--- src/rtl/decode_stage.sv ---
// Two-entry (output + skid) RV32 ALU decode stage with registered outputs.
// DECODE_STAGE_ILLEGAL_CHECK_EN enables illegal-instruction detection.
module decode_stage (
    input  logic        clock,
    input  logic        reset,
    input  logic        flush,
    input  logic        inst_valid,
    input  logic [31:0] inst,
    output logic        inst_ready,
    output logic        dec_valid,
    input  logic        dec_ready,
    output logic [2:0]  funct3,
    output logic [6:0]  funct7,
    output logic        opImm,
    output logic [4:0]  rs1Addr,
    output logic [4:0]  rs2Addr,
    output logic [4:0]  rdAddr,
    output logic [31:0] immediateI,
    output logic        aluOp,
    output logic        illegal
);

    localparam logic [6:0] OPC_OPIMM = 7'b0010011;
    localparam logic [6:0] OPC_OP    = 7'b0110011;
    localparam logic [6:0] F7_ZERO   = 7'b0000000;
    localparam logic [6:0] F7_ALT    = 7'b0100000;

    typedef struct packed {
        logic [2:0]  funct3;
        logic [6:0]  funct7;
        logic        opImm;
        logic [4:0]  rs1;
        logic [4:0]  rs2;
        logic [4:0]  rd;
        logic [31:0] imm;
        logic        aluOp;
        logic        illegal;
    } dec_t;

    dec_t w_dec;
    dec_t r_out;
    dec_t r_skid;
    logic r_out_v;
    logic r_skid_v;
    logic r_rdy;

    logic [6:0] w_opc;
    logic [2:0] w_f3;
    logic [6:0] w_f7;
    logic       w_is_op;
    logic       w_is_opimm;
    logic       w_acc;
    logic       w_take;

    assign w_opc      = inst[6:0];
    assign w_f3       = inst[14:12];
    assign w_f7       = inst[31:25];
    assign w_is_op    = (w_opc == OPC_OP);
    assign w_is_opimm = (w_opc == OPC_OPIMM);

    always_comb begin
        w_dec         = '0;
        w_dec.funct3  = w_f3;
        w_dec.funct7  = w_f7;
        w_dec.rd      = inst[11:7];
        w_dec.rs1     = inst[19:15];
        w_dec.rs2     = inst[24:20];
        w_dec.imm     = {{20{inst[31]}}, inst[31:20]};
        w_dec.opImm   = w_is_opimm;
`ifdef DECODE_STAGE_ILLEGAL_CHECK_EN
        w_dec.illegal = !(w_is_op || w_is_opimm)
            || (w_is_op && w_f7 != F7_ZERO && w_f7 != F7_ALT)
            || (w_is_op && w_f7 == F7_ALT
                && w_f3 != 3'b000 && w_f3 != 3'b101)
            || (w_is_opimm && w_f3 == 3'b001 && w_f7 != F7_ZERO)
            || (w_is_opimm && w_f3 == 3'b101
                && w_f7 != F7_ZERO && w_f7 != F7_ALT);
        w_dec.aluOp   = (w_is_op || w_is_opimm) && !w_dec.illegal;
`else
        w_dec.illegal = 1'b0;
        w_dec.aluOp   = w_is_op || w_is_opimm;
`endif
    end

    assign w_acc  = inst_valid && r_rdy;
    assign w_take = !r_out_v || dec_ready;

    // skid entry always has priority over a new beat so order is kept
    always_ff @(posedge clock) begin
        if (!reset) begin
            r_out    <= '0;
            r_skid   <= '0;
            r_out_v  <= 1'b0;
            r_skid_v <= 1'b0;
            r_rdy    <= 1'b1;
        end else if (flush) begin
            r_out_v  <= 1'b0;
            r_skid_v <= 1'b0;
            r_rdy    <= 1'b1;
        end else if (w_take) begin
            if (r_skid_v) begin
                r_out    <= r_skid;
                r_out_v  <= 1'b1;
                r_skid_v <= 1'b0;
                r_rdy    <= 1'b1;
            end else if (w_acc) begin
                r_out   <= w_dec;
                r_out_v <= 1'b1;
            end else begin
                r_out_v <= 1'b0;
            end
        end else if (w_acc) begin
            r_skid   <= w_dec;
            r_skid_v <= 1'b1;
            r_rdy    <= 1'b0;
        end
    end

    assign inst_ready = r_rdy;
    assign dec_valid  = r_out_v;
    assign funct3     = r_out.funct3;
    assign funct7     = r_out.funct7;
    assign opImm      = r_out.opImm;
    assign rs1Addr    = r_out.rs1;
    assign rs2Addr    = r_out.rs2;
    assign rdAddr     = r_out.rd;
    assign immediateI = r_out.imm;
    assign aluOp      = r_out.aluOp;
    assign illegal    = r_out.illegal;

endmodule

--- config.mk ---
export PLATFORM = asap7
export DESIGN_NAME = decode_stage
export DESIGN_NICKNAME = d
export VERILOG_FILES = /design/src/rtl/decode_stage.sv
export SDC_FILE = /design/constraint.sdc
export NUM_CORES = 1
export LEC_CHECK = 0
export BUFFER_PORTS_ARGS = -buffer_cell BUFx2_ASAP7_75t_R
export CORE_ASPECT_RATIO = 1.25
export CORE_MARGIN = 2.5
export CORE_UTILIZATION = 58
export CORNER = WC
export CTS_BUF_LIST = BUFx16f_ASAP7_75t_R
export CTS_CLUSTER_DIAMETER = 8
export DETAILED_ROUTE_END_ITERATION = 10
export MAX_ROUTING_LAYER = M5
export PLACE_DENSITY = 0.87
export SYNTH_ARGS = -nofsm -noshare
export SYNTH_HDL_FRONTEND = slang
export SYNTH_SLANG_ARGS = --single-unit
--- constraint.sdc ---
# times in ps, capacitances in fF
create_clock -name clock -period 920 [get_ports clock]
set_input_delay 138 -clock clock [delete_from_list [all_inputs] [get_ports clock]]
set_output_delay 138 -clock clock [all_outputs]
set_load 1 [all_outputs]
==> results of run 1 <==
-- registers in the layout, summed over array words and instances, names as in the netlist, 2 cells and up --
name / flops
rdAddr: 5
rs1Addr: 5
rs2Addr: 4
immediateI: 2
funct3: 3
r_skid: 27
funct7: 6
-- placed cells by master, fill, tap and decap left out, types with 9 or more instances in the layout --
master / count
AO21x1: 28
BUFx16f: 9
BUFx2: 98
DFFHQNx1: 56
INVx1: 36
NAND2x1: 29
NOR2x1: 28
OA211x2: 52
OR3x1: 25
-- final cells by class --
type,instances,area (um2)
tap,74,2.16
clock buffer,9,2.89
tie,1,0.0437
inverter,35,1.56
timing repair buffer,99,7.23
clock inverter,5,0.248
sequential,57,16.7
fill,418,32.4
multi-input combinational,181,17.7
-- final timing paths --
kind / to / startpoint / slack [ps] / cells past startpoint
hold reg to reg: opImm / opImm / 103 / 2
hold / removal: opImm / opImm / 103 / 2
setup reg to reg: immediateI[30] / r_skid_v / 423 / 5
setup / recovery: immediateI[30] / r_skid_v / 423 / 5
-- routing by layer --
metal / vias to the layer above / GRT usage (%) / wire [um]
M7: - / - / 0
M6: 0 / - / 0
M5: 0 / 3.67 / 92
M4: 81 / 3.03 / 102
M3: 217 / 10.8 / 432
M2: 1495 / 9.79 / 295
M1: 1185 / - / -
-- power groups by stage --
stage	sequential (mW)	combinational (mW)	clock, mW
floorplan	0.0637	0.0192	0
global placement	0.0638	0.0191	0
detailed placement	0.0638	0.0193	0
CTS	0.0626	0.0194	0.0783
global route	0.0627	0.0203	0.0804
finish	0.0626	0.0191	0.0782
-- worst reg2reg max path: cells and delay by family (launching register included) --
family,cells,stage delay (ps)
and+or+nand+nor,2,110
buffers and inverters,1,139
DFF,1,143
AOI/OAI and AO/OA,2,94
-- per-stage QoR --
stage | worst slack [ps] | instance area, um2 | hold WS (ps)
CTS | 422 | 48.5 | 103
global route | 402 | 48.5 | 108
finish | 423 | 48.5 | 103
global placement | 438 | 45.3 | 104
floorplan | 525 | 48.6 | 117
detailed placement | 427 | 45.3 | 102
-- cell families (layout without fill, tap and decap cells) --
family	after synthesis	in the layout	share of synthesized area [%]
buffers and inverters	145	148	29.3
and+or+nand+nor	95	95	17.6
other	1	1	0.0900
DFF	57	57	34.2
AOI/OAI and AO/OA	86	86	18.8
==> results.cfg, run 1 <==
[synthesis]
synth_warnings = 1
syn_avg_cell_area_um2 = 0.127
synth_nets = 421
synth_area_leaders = DFFHQNx1, BUFx6f, OA211x2
synth_cell_types = 24
syn_inst = 384
ys.flop_type = DFFHQNx1
synthTopCellsByCount = DFFHQNx1, OA211x2, BUFx6f
synth.ff_latch_count = 57
synth.cell_area_um2 = 48.6
synth_most_common_cell = DFFHQNx1
ys_async_sr_fraction_pct = 0
yosysTopAreaCell = DFFHQNx1
synth_top_cell_area_share_pct = 34.2
yosysSeqAreaShare_pct = 34.2

[sta]
hold_viol_final = 0
rsz0062_at_grt = no
clock_skew_ps = 4.35
clock.fmax_ghz = 2.01
setup_viol_count_final = 0
fin_crit_sh_pct = 54.1
maxSlewViolCount = 0
tightest_slew_ps = 249
slew-limit-headroom_pct = 22.3
period_minus_slack_ps = 497
fin_setup_tns_ps = 0

[floorplanning]
die_area_um2 = 201
die_y_um = 15.2
die_width_um = 13.2
coreArea_um2 = 80.9
start_util_pct = 60.1
rows = 37
ioPinCount = 99

[clocking]
clock-sinks = 57
cts_hold_buf = 0
root_buffer = BUFx16f
cts_buffers = 9
clk_latency_ps = 64
cts_tree = done
cts_resized = 0
post-cts-setup-buffers = 0
clkSlewWorstSetupHoldPaths_ps = 13
clockBufferDepth = 2
h-tree-depth = 3

[worst_setup_path]
setup.worst_path.start_class = register
max_stage_delay_ps = 143
critPathKind = reg2reg
crit_fanout = 34
path_cells = BUFx2, NOR2x1, AO21x1, OR3x1, OA211x2
cpLargestDelayFamily = flip-flops
crit_arrival_ps = 550
critical_path.slowest_cell = DFFHQNx3
end_kind = register
cp.required_ps = 973
cp_num_buf_inv = 1

[power_and_ir_drop]
power.switching_uw = 34.8
p_comb_share_pct = 11.9
intPower_uw = 124
pwr-share-seq_pct = 39.2
powerDensity_nw_per_um2 = 3300
p_clk_share_pct = 48.9
power_uw = 160
switching_share_pct = 21.7
ir_drop_mv = 1.26
power_leakage_nw = 634

[global_routing]
grt_pass1_wl_um = 1420
grtUsageTotal_pct = 7.19
grt.overflow.total = 0
first_global_vias = 2798
grt_max_degree = 58

[placement]
port_buffers = 97
dpl.cell_count = 447
dp_hpwl_um = 682
gp_congestion = 0.553

[status]
status = complete, no violations

[drt]
route.vias.total = 2978
dr.pass1.iters = 4
antenna_left = 0
drc = 0
vias_per_cell = 6.46
drt_iter0_markers = 119
routed_wl_um = 923
wl_per_cell_um = 2.00

[finish]
nets = 421
diodes = 0
drive_above_1_share_pct = 45.5
postLayoutCoreUtil_pct = 59.9
syn2layout_area_growth_pct = -0.299
fin_cells = 461

[min_path]
min_path_type = reg2reg

[run]
cap_viol_max_count = 0
(Power assumes the default switching activity.)
==> inputs of run 2 (changes only) <==
CORE_UTILIZATION = 49   (was 58)
PLACE_DENSITY = 0.78   (was 0.87)
clock period = 440 ps   (was 920 ps; I/O delays follow)
==> results.cfg, run 2 (synthesis gave the netlist of run 1 again) <==
[power_and_ir_drop]
powerDensity_nw_per_um2 = 6880
power_leakage_nw = 644
ir_drop_mv = 2.86
power_uw = 338

[clocking]
cts_buffers = 9
clk_latency_ps = 64
root_buffer = BUFx16f
h-tree-depth = 3
clkSlewWorstSetupHoldPaths_ps = 14
cts_resized = 0
cts_hold_buf = 0
post-cts-setup-buffers = 0
cts_tree = done
clockBufferDepth = 2
clock-sinks = 57

[sta]
fin_setup_tns_ps = 0
slew-limit-headroom_pct = 39.0
maxSlewViolCount = 0
setup_viol_count_final = 0
rsz0062_at_grt = no
tightest_slew_ps = 195
clock.fmax_ghz = 2.69
setup_slack_ps = 68.9
period_minus_slack_ps = 371
hold_viol_final = 0
fin_crit_sh_pct = 84.3
clock_skew_ps = 4.51

[placement]
dp_hpwl_um = 701
port_buffers = 97
gp_congestion = 0.548
pre_cts_ws_ps = 61.8

[floorplanning]
die_width_um = 13.9
rows = 40
die_area_um2 = 224
coreArea_um2 = 95.6
start_util_pct = 50.8
ioPinCount = 99
die_y_um = 16.1

[drt]
wl_m2_um = 309
drt_iter0_markers = 90
route.vias.total = 2910
dr.pass1.iters = 3
wl_m3_um = 459
routed_wl_um = 946
m4_length_um = 87
antenna_left = 0
wl_per_cell_um = 2.01
drc = 0
vias_per_cell = 6.18

[run]
cap_viol_max_count = 0

[finish]
largest_register = r_skid
final_cell_mix = BUFx2, DFFHQNx1, OA211x2, INVx1, NAND2x1
final_common_cell = BUFx2
diodes = 0
nets = 423
largest_register_ffs = 27
drive_above_1_share_pct = 46.3
postLayoutCoreUtil_pct = 51.3
syn2layout_area_growth_pct = 0.930

[worst_setup_path]
critPathKind = reg2reg
cp.required_ps = 481
crit_arrival_ps = 412
setup.worst_path.start_class = register
end_kind = register
crit_fanout = 25

[global_routing]
grt_max_degree = 54
grt_util_m3_pct = 10.1
grt.overflow.total = 0
grt_pass1_wl_um = 1460
first_global_vias = 2865
use_m2_pct = 8.67
busiest_layer = M3
gr-usage-m4_pct = 2.64
grtUsageTotal_pct = 6.57

[status]
status = complete, no violations

[min_path]
min_path_type = in2reg
## run 2: worst max-delay path, stage by stage, from the launching register on
cell and delay, ps:
DFFHQNx3 124, INVx1 28, AO21x2 41, AND2x2 87, OA211x2 64
## run 2: stage by stage
step,hold slack (ps),area [um2],instances
CTS,49.1,49.1,471
floorplan,83.9,48.6,384
global route,49.9,49.1,471
finish,51.3,49.1,471
global placement,102,45.8,455
detailed placement,104,45.8,455
## run 2: power by group
part / internal (mW) / switching [mW]
logic: 0.0207 / 0.0184
registers: 0.129 / 0.00181
clock network: 0.112 / 0.0554
total: 0.262 / 0.0756
## run 2: cell type report
cell class                      count  area, um2
Fill cell                         523       46.6
Multi-Input combinational cell    181       17.7
Sequential cell                    57       16.7
Timing Repair Buffer              101       7.51
Clock buffer                        9       2.89
Tap cell                           80       2.33
Inverter                           35       1.56
Clock inverter                      7      0.394
Tie cell                            1     0.0437
## run 2: path summary, 6_finish.rpt
kind / from / to / slack (ps) / cells after the start
worst min-delay path: inst_valid / inst_ready / 51 / 3
worst max register to register: r_skid_v / funct7[1] / 69 / 4
worst max-delay path: r_skid_v / funct7[1] / 69 / 4
worst min register to register: opImm / opImm / 102 / 2
## run 2: per-layer routing
layer | share of wire [%] | up-vias
M4 | 9.2 | 72
M1 | - | 1191
M7 | 0 | -
M2 | 33 | 1488
M5 | 9.4 | 0
M6 | 0 | 0
M3 | 49 | 159
